**src/rtl/fifo_axis_reader.sv**
```systemverilog
// Skid-buffered reader that turns a fixed-latency FIFO read port into an AXI-Stream master.
// Define FIFO_AXIS_READER_TLAST_EN to generate m_axis_tlast from pkt_len; otherwise tlast is tied low.
module fifo_axis_reader #(
   parameter int DATA_WIDTH = 24,
   parameter int RD_LATENCY = 1,
   parameter int LEN_WIDTH  = 16
) (
   input  logic                  clk,
   input  logic                  reset,
   output logic                  fifo_rd_en,
   input  logic [DATA_WIDTH-1:0] fifo_rd_data,
   input  logic                  fifo_empty_n,
   output logic                  m_axis_tvalid,
   input  logic                  m_axis_tready,
   output logic [DATA_WIDTH-1:0] m_axis_tdata,
   output logic                  m_axis_tlast,
   input  logic [LEN_WIDTH-1:0]  pkt_len,
   output logic [1:0]            level
);

   localparam int         BUF_DEPTH = RD_LATENCY + 1;
   localparam int         CNT_W     = 2;
   localparam logic [2:0] OCC_MAX   = 3'(BUF_DEPTH);

   logic [RD_LATENCY-1:0] vld_p;
   logic [RD_LATENCY-1:0] vld_nxt;
   logic [CNT_W-1:0]      count_q;
   logic [CNT_W-1:0]      count_nxt;
   logic [CNT_W-1:0]      inflight;
   logic [CNT_W-1:0]      wr_idx;
   logic [2:0]            occ;
   logic                  push;
   logic                  pop;
   logic [DATA_WIDTH-1:0] skid_q   [BUF_DEPTH];
   logic [DATA_WIDTH-1:0] skid_nxt [BUF_DEPTH];

   function automatic logic [CNT_W-1:0] count_inflight(input logic [RD_LATENCY-1:0] v);
      logic [CNT_W-1:0] n;
      n = '0;
      for (int i = 0; i < RD_LATENCY; i++) begin
         n = n + CNT_W'(v[i]);
      end
      return n;
   endfunction

   assign inflight      = count_inflight(vld_p);
   assign occ           = {1'b0, inflight} + {1'b0, count_q};
   assign m_axis_tvalid = (count_q != '0);
   assign m_axis_tdata  = skid_q[0];
   assign level         = count_q;
   assign pop           = m_axis_tvalid & m_axis_tready;
   assign push          = vld_p[RD_LATENCY-1];

   // Read-issue stage: a full buffer may still pop when the head is leaving this cycle
   assign fifo_rd_en = fifo_empty_n & ~reset &
                       ((occ < OCC_MAX) | ((occ == OCC_MAX) & pop));

   always_comb begin
      vld_nxt    = vld_p << 1;
      vld_nxt[0] = fifo_rd_en;
   end

   always_ff @(posedge clk or posedge reset) begin
      if (reset) begin
         vld_p <= '0;
      end else begin
         vld_p <= vld_nxt;
      end
   end

   // Return stage: a word leaving the pipe lands behind the last valid entry
   assign count_nxt = count_q + CNT_W'(push) - CNT_W'(pop);
   assign wr_idx    = pop ? (count_q - CNT_W'(1)) : count_q;

   always_comb begin
      for (int i = 0; i < BUF_DEPTH; i++) begin
         skid_nxt[i] = skid_q[i];
      end
      if (pop) begin
         for (int i = 0; i < BUF_DEPTH - 1; i++) begin
            skid_nxt[i] = skid_q[i+1];
         end
      end
      for (int i = 0; i < BUF_DEPTH; i++) begin
         if (push && (wr_idx == CNT_W'(i))) begin
            skid_nxt[i] = fifo_rd_data;
         end
      end
   end

   always_ff @(posedge clk or posedge reset) begin
      if (reset) begin
         count_q <= '0;
      end else begin
         count_q <= count_nxt;
      end
   end

   // The head register is cleared as well so tdata reads zero out of reset.
   always_ff @(posedge clk or posedge reset) begin
      if (reset) begin
         for (int i = 0; i < BUF_DEPTH; i++) begin
            skid_q[i] <= '0;
         end
      end else begin
         for (int i = 0; i < BUF_DEPTH; i++) begin
            skid_q[i] <= skid_nxt[i];
         end
      end
   end

`ifdef FIFO_AXIS_READER_TLAST_EN
   logic [LEN_WIDTH-1:0] beat_q;
   logic [LEN_WIDTH-1:0] len_q;
   logic [LEN_WIDTH-1:0] len_eff;

   // pkt_len is only looked at while the first beat of a packet is on the bus
   always_comb begin
      if (beat_q == '0) begin
         len_eff = (pkt_len == '0) ? LEN_WIDTH'(1) : pkt_len;
      end else begin
         len_eff = len_q;
      end
   end

   assign m_axis_tlast = m_axis_tvalid & (beat_q == (len_eff - LEN_WIDTH'(1)));

   always_ff @(posedge clk or posedge reset) begin
      if (reset) begin
         beat_q <= '0;
         len_q  <= '0;
      end else if (pop) begin
         if (beat_q == '0) begin
            len_q <= len_eff;
         end
         if (m_axis_tlast) begin
            beat_q <= '0;
         end else begin
            beat_q <= beat_q + LEN_WIDTH'(1);
         end
      end
   end
`else
   logic unused_pkt_len;

   assign unused_pkt_len = ^pkt_len;
   assign m_axis_tlast   = 1'b0;
`endif

endmodule

```
**config.mk**
```make
export PLATFORM = ihp-sg13g2
export DESIGN_NAME = fifo_axis_reader
export DESIGN_NICKNAME = d
export VERILOG_FILES = /design/src/rtl/fifo_axis_reader.sv
export SDC_FILE = /design/constraint.sdc
export NUM_CORES = 1
export LEC_CHECK = 0
export ABC_AREA = 1
export BUFFER_PORTS_ARGS = -buffer_cell sg13g2_buf_4
export CORE_UTILIZATION = 44
export CTS_CLUSTER_SIZE = 6
export DETAILED_ROUTE_END_ITERATION = 10
export HOLD_SLACK_MARGIN = 0.08
export PLACE_DENSITY = 0.81
export SLEW_MARGIN = 5
export SYNTH_ARGS = -nofsm -noshare
export SYNTH_HDL_FRONTEND = slang
export SYNTH_SLANG_ARGS = --single-unit
```
**constraint.sdc**
```tcl
create_clock -name clk -period 2.31 [get_ports clk]
set_input_delay 0.5775 -clock clk [delete_from_list [all_inputs] [get_ports clk]]
set_output_delay 0.5775 -clock clk [all_outputs]
set_load 0.005 [all_outputs]
```
# Word-level counts from Yosys, hierarchy flattened
# Index checks and enable logic that the tools add are counted.
dict set report op_classes {
  n_lt_le_gt_ge 1
  mux 3
  n_bitwise 6
  reduce_logical 5
  n_eq_ne 2
  add_sub_neg 4
}
# op n
set op_table {}
lappend op_table {{24-bit 2-to-1 mux} 2}
lappend op_table {{1-bit bitwise AND} 4}
lappend op_table {{2-bit nonzero test} 2}
lappend op_table {{1-bit by 2-bit adder with 3-bit output} 1}
lappend op_table {{3-bit by 2-bit equality test with 1-bit output, second input constant} 1}
lappend op_table {{3-bit by 2-bit less-than comparator with 1-bit output, second input constant} 1}
lappend op_table {{2-bit by 1-bit adder with 2-bit output} 1}
lappend op_table {{2-bit by 1-bit equality test with 1-bit output, second input constant} 1}
lappend op_table {{1-bit logical AND} 2}
lappend op_table {{2-bit zero test} 1}
lappend op_table {{2-bit 2-to-1 mux} 1}
lappend op_table {{2-bit by 1-bit subtractor with 2-bit output} 1}
lappend op_table {{2-bit by 1-bit subtractor with 2-bit output, second input constant} 1}
lappend op_table {{1-bit inverter} 1}
lappend op_table {{1-bit OR} 1}
dict set report word_totals {
  out_inout_bits 29
  regBits 51
  word_cells 25
  inputBits 44
}

# Depth between registers and ports, before layout
# Gate-level depths: netlist (run 1).
dict set report depth {
  word_depth 6
  ltp_mapped 9
  mapped_depth_nobuf 6
}

# Worst setup path after synthesis (run 1)
# OpenSTA, ideal clock, no wires.
dict set report synth_timing {
  path_type {input to output}
  startpoint {in reset}
  endpoint {out fifo_rd_en}
  arrival_ps 1582
  n_path_buf 0
  path_stages 3
  t_required_ps 1732
  setup_slack_ps 150
  path_cell_list {inv_1 > nand2_1 > nor2_1}
}
dict set report synth_between {
  elab_chain_cells 3
}
# item line_no
set synth_lines {}
lappend synth_lines {{start, declared} 9} ;# input logic reset,
lappend synth_lines {{1-bit inverter} 55} ;# assign fifo_rd_en = fifo_empty_n & ~reset &
lappend synth_lines {{1-bit bitwise AND (2 in a row)} 55}
lappend synth_lines {{end, declared} 10} ;# output logic fifo_rd_en,
# Every way passes these cells.

# Final worst setup path (run 1)
dict set report layout_timing {
  startpoint {in m_axis_tready}
  endpoint {out fifo_rd_en}
}
dict set report layout_between {
  elab_chain_cells 4
}
# item line_no
set layout_lines {}
lappend layout_lines {{start, declared} 14} ;# input logic m_axis_tready,
lappend layout_lines {{1-bit bitwise AND} 51} ;# assign pop = m_axis_tvalid & m_axis_tready;
lappend layout_lines {{1-bit bitwise AND} 56} ;# ((occ < OCC_MAX) | ((occ == OCC_MAX) & pop));
lappend layout_lines {{1-bit OR} 56}
lappend layout_lines {{1-bit bitwise AND} 55}
# Every way passes these cells.

==> results of run 1 <==
critical path, delay by kind of cell:
| kind | cells | cell delay (ps) |
|---|---|---|
| simple gates | 1 | 100 |
| compound gates | 2 | 340 |
| buf+inv | 3 | 230 |
layout make-up:
type | instances | share of cell area (%)
repair buffers | 85 | 18.7
flip-flops and latches | 51 | 45.9
tie cells | 1 | 0.133
multi-input cells | 209 | 31.8
clock buffers | 9 | 2.40
clock inverters | 5 | 0.501
inverters | 5 | 0.534
logic make-up (layout without fill, tap and decap cells):
kind of cell | Yosys count | after routing | synth area share [%]
and+or+nand+nor | 182 | 182 | 31.3
DFF | 51 | 51 | 52.9
buffers and inverters | 49 | 104 | 10.4
AOI/OAI and AO/OA | 26 | 26 | 5.03
other | 1 | 1 | 0.154
xor gates and xnor gates | 1 | 1 | 0.307
state kept, by name (all words and copies together) (netlist names):
register,flops
level,2
push,1
m_axis_tdata,24
skid_q,24
placed cells by master (no fill, tap or decap), drive strengths merged, types with 2 or more instances in the layout:
cell,netlist,final
nand2,99,99
buf,44,94
dfrbpq,51,51
nor2b,49,49
nand3,26,26
a21oi,24,24
inv,5,10
nor2,5,5
nor3,2,2
power breakdown:
| part | internal, mW | switching, mW | total (mW) |
|---|---|---|---|
| Clock | 0.150 | 0.197 | 0.347 |
| Combinational | 0.457 | 0.312 | 0.770 |
| Sequential | 1.77 | 0.136 | 1.90 |
synth_stat cells (all sizes together):
cell type,count
a21oi,24
a22oi,1
and2,1
buf,44
dfrbpq,51
inv,5
nand2,99
nand3,26
nor2,5
nor2b,49
nor3,2
o21ai,1
tielo,1
xnor2,1
through the flow:
stage	hold WS [ps]	util, %	instances	setup slack (ps)
2_1_floorplan	262	-	310	150
3_3_place_gp	273	50.1	351	506
3_5_place_dp	277	50.1	351	488
4_1_cts	292	51.6	365	487
5_1_grt	308	51.6	365	393
6_report	291	51.6	365	483
routing by layer:
metal / part of all wire, % / routed length [um] / GRT usage [%] / vias up
Metal3: 46 / 3680 / 9.24 / 11
Metal2: 54 / 4320 / 15.8 / 890
Metal4: 0.72 / 58 / 0 / 0
Metal1: - / - / - / 1095
Metal5: 0 / 0 / 0 / -
final timing paths:
kind | startpoint | to | slack [ps]
min in group asynchronous | reset | m_axis_tdata[17] | 730
min reg2reg | skid_q[23] | skid_q[23] | 290
max | m_axis_tready | fifo_rd_en | 480
min | skid_q[23] | skid_q[23] | 290
max reg2reg | level[0] | m_axis_tdata[4] | 1010
max in group asynchronous | reset | m_axis_tdata[20] | 860
==> impl_metrics.tcl, run 1 <==
set metrics [dict create \
    vias 1996 \
    p_total_mw 3.02 \
    die_y_um 139 \
    drive_above_1_share_pct 18.6 \
    multi_input_area_um2 1730 \
    clockBufferDepth 2 \
    antenna_found_initial 0 \
    nWellTaps 0 \
    crit_top_cell "buf_4" \
    drt-pass1-iter-count 4 \
    vdd_drop_max_mv 4.57 \
    placementRows 27 \
    status "completed" \
    hpwlAfterDp_mm 6.29 \
    gr-total-overflow 0 \
    fin_worst_skew_ps 3.17 \
    path_clk_slew_ps 50 \
    r2r_cells 7 \
    grt_usage_pct 6.05 \
    critPathLaunchType "input port" \
    ios 73 \
    slowest_stage "o21ai_1" \
    p_leak_nw 348 \
    syn_avg_cell_area_um2 15.2 \
    n_antenna_cell 0 \
    synth.area.top_cells "dfrbpq_1 (53%), nand2_1 (15%), nor2b_1 (9.4%)" \
    fmax_mhz 547 \
    cp-end-kind "output port" \
    routed_wirelength_mm 8.06 \
    die_x_um 139 \
    postCtsHoldBufs 0 \
    finalHoldViolations 0 \
    synthCells 310 \
    syn-num-nets 354 \
    grt_pass1_wl_mm 13.1 \
    synth_top_area_share_pct 52.9 \
    fillers 624 \
    worstSetupPathType "in2out" \
    core-area_um2 10500 \
    fin_crit_ps 1830 \
    clock-sinks 51 \
    post_drt_wl_per_cell_um 22.1 \
    fin_nets 406 \
    start_util_pct 44.9 \
    synth_area_um2 4720 \
    maxCapViolCount 0 \
    first_global_vias 2132 \
    gp_congestion 0.475 \
    critical_path_arrival_ps 1250 \
    area.growth.synth_to_final_pct 15.1 \
    crit_fanout 6 \
    finalSetupViolations 0 \
    final_antenna_net_count 0 \
    tritoncts "done" \
    tightest_slew_ps 307 \
    placed_area_um2 5280 \
    grt_max_degree 9 \
    cts_setup_buffers 0 \
    hp-class "reg2reg" \
    ys_ff_latch 51 \
    powerDensity_nw_per_um2 555 \
    drt_iter0_markers 168 \
    cts_buffers 9 \
    cts_root_buf "buf_4" \
    cts-htree-levels 3 \
    slowest_delay_ps 220 \
    synth_top_area_cell "dfrbpq_1" \
    cp_cell_sequence "buf_4 > inv_2 > o21ai_1 > a22oi_1 > nor2_1 > buf_4" \
    drv_slew 0 \
    synth_cell_types 21 \
    numPortBuffers 55 \
    register_area_um2 2500 \
    hold_depth 2 \
    min_period_over_period_pct 79.1 \
    finalSetupTns_ps 0 \
    ys_seq_area_share_pct 52.9 \
    cp.required_ps 1730 \
    insertion_delay_ps 240 \
    rsz0062_at_grt "false" \
    yosys_warnings 1 \
    ctsResizeCount 0 \
    drc_errors 0 \
    fin_area_um2 5440 \
    die_area_um2 19200 \
    relSlewSlack_pct 87.7 \
    drv_fanout 0 \
    vias_per_cell 5.47 \
]
Power figures use the tool's default switching activity.
==> run 2, diff against run 1 <==
--- a/config.mk
+++ b/config.mk
@@ -5,13 +5,13 @@
 export SDC_FILE = /design/constraint.sdc
 export NUM_CORES = 1
 export LEC_CHECK = 0
-export ABC_AREA = 1
+export ABC_AREA = 0
 export BUFFER_PORTS_ARGS = -buffer_cell sg13g2_buf_4
 export CORE_UTILIZATION = 44
 export CTS_CLUSTER_SIZE = 6
 export DETAILED_ROUTE_END_ITERATION = 10
 export HOLD_SLACK_MARGIN = 0.08
-export PLACE_DENSITY = 0.81
+export PLACE_DENSITY = 0.84
 export SLEW_MARGIN = 5
 export SYNTH_ARGS = -nofsm -noshare
 export SYNTH_HDL_FRONTEND = slang
==> constraint.sdc (replaced) <==
create_clock -name clk -period 1.6 [get_ports clk]
set_input_delay 0.4 -clock clk [delete_from_list [all_inputs] [get_ports clk]]
set_output_delay 0.4 -clock clk [all_outputs]
set_load 0.005 [all_outputs]
==> run 2 against run 1 <==
Compared with the run above:
- worst setup slack worse by 190 ps
- die area down 4.1%
- non-clock buffer count shrank 10
- design area down 5.5%
- register-to-register slack worse by 720 ps
- largest cell class unchanged
==> impl_metrics.tcl, run 2 <==
set metrics [dict create \
    min_period_over_period_pct 81.9 \
    fmax_mhz 763 \
    finalSetupTns_ps 0 \
    fin_util_pct 52.1 \
    syn-num-nets 222 \
    ys_ff_latch 51 \
    cts_setup_buffers 0 \
    cp_cell_sequence "o21ai_1 > buf_2 > mux2_1 > mux2_1" \
    p_leak_nw 331 \
    synth_area_um2 4470 \
    relSlewSlack_pct 83.1 \
    worstSetupPathType "reg2reg" \
    synth_top_area_share_pct 55.9 \
    tritoncts "done" \
    clkPwrFrac_pct 11.4 \
    drv_slew 0 \
    critPathLaunchType "register" \
    switching_share_pct 18.2 \
    path_clk_slew_ps 50 \
    drive_above_1_share_pct 31.2 \
    synth_most_common_cell "mux2_1" \
    first_global_vias 1547 \
    critical_path_arrival_ps 1430 \
    ctsResizeCount 0 \
    drt-pass1-iter-count 4 \
    dp_cells 220 \
    slowest_stage "o21ai_1" \
    synth_cell_types 22 \
    crit_top_cell "mux2_1" \
    numPortBuffers 55 \
    fillers 549 \
    gr-total-overflow 0 \
    status "completed" \
    cp.required_ps 1720 \
    drv_fanout 0 \
    die_y_um 136 \
    core-area_um2 9860 \
    finalHoldViolations 0 \
    final_antenna_net_count 0 \
    ys_seq_area_share_pct 55.9 \
    antenna_found_initial 0 \
    routed_wirelength_mm 7.05 \
    grt_usage_pct 5.60 \
    n_antenna_cell 0 \
    hp-class "reg2reg" \
    placed_area_um2 4980 \
    powerDensity_nw_per_um2 846 \
    hpwlAfterDp_mm 5.50 \
    mostFrequentLayoutCells "mux2_1 (72), buf_4 (65), dfrbpq_1 (51)" \
    cp-end-kind "register" \
    ys.flop_type "dfrbpq_1" \
    vdd_drop_max_mv 7.26 \
    layout.cells.non_filler 234 \
    nWellTaps 0 \
    wl_metal2_mm 3.92 \
    area.growth.synth_to_final_pct 15.0 \
    drc_errors 0 \
    p_sw_uw 791 \
    maxCapViolCount 0 \
    yosys_warnings 1 \
    cts_buffers 9 \
    synth.area.top_cells "dfrbpq_1 (56%), mux2_1 (29%), buf_1 (4.1%)" \
    fin_crit_ps 1310 \
    syn_avg_cell_area_um2 25.1 \
    clockBufferDepth 2 \
    clock-sinks 51 \
    routed-wl-metal3_mm 3.13 \
    vias_per_cell 5.78 \
    cts_root_buf "buf_4" \
    finalSetupViolations 0 \
    rsz0062_at_grt "false" \
    synth_top_area_cell "dfrbpq_1" \
    seqPwrFrac_pct 63.4 \
    yosys-top-cells-count "mux2_1 (72), dfrbpq_1 (51), buf_1 (25)" \
    power.internal_mw 3.55 \
    wl_metal4_um 12 \
    die_area_um2 18400 \
    start_util_pct 45.3 \
    pre_cts_ws_ps 222 \
    insertion_delay_ps 240 \
    grt_pass1_wl_mm 10.9 \
    die_x_um 136 \
    fin_area_um2 5140 \
    placementRows 26 \
    slowest_delay_ps 380 \
    fin_worst_skew_ps 1.59 \
    vias 1353 \
    fin_ws_ps 290 \
    postCtsHoldBufs 0 \
    p_total_mw 4.35 \
    fin_hold_ws_ps 321 \
    crit_fanout 8 \
    synthCells 178 \
    power_frac_comb_pct 25.3 \
    grt_max_degree 9 \
    cts-htree-levels 3 \
    drt_iter0_markers 76 \
    tightest_slew_ps 423 \
    mostFrequentLayoutCell "mux2_1" \
    fin_nets 275 \
    post_drt_wl_per_cell_um 30.1 \
    gp_congestion 0.475 \
    ios 73 \
]
-- run 2: worst paths after layout --
| kind | startpoint | endpoint | slack (ps) | cells after the start |
|---|---|---|---|---|
| min | skid_q[7] | skid_q[7] | 320 | 1 |
| max in group asynchronous | reset | m_axis_tdata[16] | 680 | 4 |
| min in group asynchronous | reset | skid_q[8] | 610 | 3 |
| min reg2reg | skid_q[7] | skid_q[7] | 320 | 1 |
| max | level[0] | m_axis_tdata[18] | 290 | 4 |
| max reg2reg | level[0] | m_axis_tdata[18] | 290 | 4 |
-- run 2: worst max-delay path: cells and delay by family (launching register included) --
| kind | cells | cell delay [ps] |
|---|---|---|
| multiplexers | 2 | 310 |
| buffers and inverters | 1 | 260 |
| AO/OA/AOI/OAI | 1 | 380 |
| flip-flops | 1 | 240 |
-- run 2: cell families (layout without fill, tap and decap cells) --
group / count (synthesis) / after routing / share of synthesized area, %
buffers and inverters: 35 / 91 / 10.3
other: 1 / 1 / 0.162
xor gates and xnor gates: 1 / 1 / 0.325
AOI/OAI and AO/OA: 6 / 6 / 1.42
muxes: 72 / 72 / 29.2
and+or+nand+nor: 12 / 12 / 2.64
DFF: 51 / 51 / 55.9
-- run 2: power groups by stage --
stage | clock [mW] | combinational [mW] | sequential [mW]
after floorplan | 0 | 0.799 | 2.68
after global placement | 0 | 1.09 | 2.76
after detailed placement | 0 | 1.12 | 2.78
after CTS | 0.516 | 1.12 | 2.76
after global routing | 0.563 | 1.20 | 2.80
final | 0.493 | 1.10 | 2.75
-- run 2: per-layer routing --
layer   global-route usage [%]  part of all wire (%)  vias to the layer above
Metal5                       0                     0                        -
Metal4                       0                  0.17                        0
Metal3                    8.96                    44                        6
Metal2                    14.0                    56                      602
Metal1                       -                     -                      745
-- run 2: area by class of cell --
cell class,count,area (um^2),share of cell area [%]
tie,1,7.26,0.141
clock inverter,5,27.2,0.530
timing repair buffer,75,958,18.7
inverter,2,12.7,0.247
multi-input combinational,91,1500,29.2
clock buffer,9,131,2.54
sequential,51,2500,48.6
==> run 3, diff against run 2 <==
==> constraint.sdc (replaced) <==
create_clock -name clk -period 1.2 [get_ports clk]
set_input_delay 0.3 -clock clk [delete_from_list [all_inputs] [get_ports clk]]
set_output_delay 0.3 -clock clk [all_outputs]
set_load 0.005 [all_outputs]
==> run 3 against run 2 <==
Compared with the run above:
- flip-flop and latch count unchanged
- clock power grew 35%
- die area stayed put
- critical path depth is the same
- clock skew up 4.0 ps
- via count is 0.30% higher
- highest routed layer unchanged
- final cell count increased by 2.1%
- power up 34%
==> impl_metrics.tcl, run 3 (synthesized netlist as in run 2, its figures left out) <==
set metrics [dict create \
    critical_path_arrival_ps 820 \
    maxCapViolCount 0 \
    post_drt_wl_per_cell_um 29.0 \
    r2r_slack_ps 160 \
    multi_input_area_um2 1510 \
    gr-total-overflow 0 \
    register_area_um2 2500 \
    area.growth.synth_to_final_pct 18.6 \
    status "completed" \
    grt_max_degree 9 \
    crit_fanout 6 \
    rsz0062_at_grt "false" \
    tightest_slew_ps 226 \
    top_layer "Metal4" \
    finalSetupViolations 0 \
    critPathLaunchType "register" \
    worstSetupPathType "reg2out" \
    min_period_over_period_pct 93.0 \
    nWellTaps 0 \
    core-area_um2 9860 \
    routed_wirelength_mm 6.94 \
    drv_slew 0 \
    cts-htree-levels 3 \
    placed_area_um2 5100 \
    routed-wl-metal3_mm 3.12 \
    tritoncts "done" \
    path_clk_slew_ps 50 \
    drc_errors 0 \
    p_total_mw 5.84 \
    r2r-end "skid_q[6]" \
    fin_nets 280 \
    die_area_um2 18400 \
    finalSetupTns_ps 0 \
    r2r_start "level[1]" \
    n_antenna_cell 0 \
    fin_area_um2 5300 \
    fin_worst_skew_ps 5.64 \
    fillers 523 \
    r2r_cells 6 \
    vdd_drop_max_mv 6.72 \
    fin_util_pct 53.8 \
    grt_pass1_wl_mm 10.9 \
    relSlewSlack_pct 91.0 \
    powerDensity_nw_per_um2 1100 \
    insertion_delay_ps 230 \
    critical_path.startpoint "level[1]" \
    gp_congestion 0.475 \
    drt-pass1-iter-count 4 \
    antenna_found_initial 0 \
    critPathCapture "fifo_rd_en" \
    cts_buffers 9 \
    clock-sinks 51 \
    fin_crit_ps 1120 \
    wl_metal4_um 43 \
    ios 73 \
    cp-end-kind "output port" \
    die_x_um 136 \
    mostFrequentLayoutCells "mux2_1 (72), buf_4 (68), dfrbpq_1 (48)" \
    vias_per_cell 5.68 \
    die_y_um 136 \
    mostFrequentLayoutCell "mux2_1" \
    drt_iter0_markers 64 \
    finalHoldViolations 0 \
    first_global_vias 1622 \
    vias 1357 \
    wl_metal2_mm 3.78 \
    clockBufferDepth 2 \
    fin_hold_ws_ps 226 \
    postCtsHoldBufs 0 \
    hpwlAfterDp_mm 5.47 \
    start_util_pct 45.3 \
    cp.required_ps 900 \
    drv_fanout 0 \
    p_leak_nw 329 \
    drive_above_1_share_pct 35.1 \
    fmax_mhz 896 \
    placementRows 26 \
    hp-class "in2reg" \
    final_antenna_net_count 0 \
    numPortBuffers 55 \
    grt_usage_pct 5.55 \
    cts_root_buf "buf_4" \
]
run 3: cell count changes in the layout (fill, tap and decap cells not counted), sizes merged:
cell	previous run	this run
buf	84	89
run 3: power by group:
group / internal (mW) / switching [mW]
registers: 3.38 / 0.271
clock network: 0.289 / 0.375
logic: 1.11 / 0.407
total: 4.78 / 1.05
run 3: stage by stage:
step / worst slack (ps) / std cells
after floorplan: 4.25 / 178
after detailed placement: 91.5 / 223
after CTS: 3.23 / 237
final: 83.9 / 239
after global routing: 1.72 / 239
after global placement: 79.3 / 223
run 3: how the worst min path moves through the flow:
stage,startpoint,end,slack [ps],cells after the start
after floorplan,push,level[0],290,1
after global placement,skid_q[9],skid_q[9],310,1
after detailed placement,skid_q[3],skid_q[3],310,1
after CTS,fifo_empty_n,push,210,3
after global routing,fifo_empty_n,push,210,3
final,fifo_empty_n,push,230,3
run 3: worst max-delay path, stage by stage, from the launching register on:
cell and delay, ps:
dfrbpq_2 200, buf_8 80, a21o_1 120, a21oi_2 80, buf_4 100
run 3: cell type report:
class	instances	share of cell area [%]
sequential	51	47.2
multi-input combinational	91	28.4
timing repair buffer	80	21.0
clock buffer	9	2.46
clock inverter	5	0.514
inverter	2	0.240
tie	1	0.137
run 3: routing by layer:
layer,vias to the layer above,GRT usage (%)
Metal2,597,13.5
Metal3,10,9.18
Metal4,0,0
Metal1,750,-
Metal5,-,0
run 3: what timing repair did:
item | CTS | global route
pin swaps | 0 | 0
endpoints found under the hold margin | 0 | 0
resized for setup | 3 | 3
setup buffers | 0 | 3
setup endpoints to repair | 1 | 1
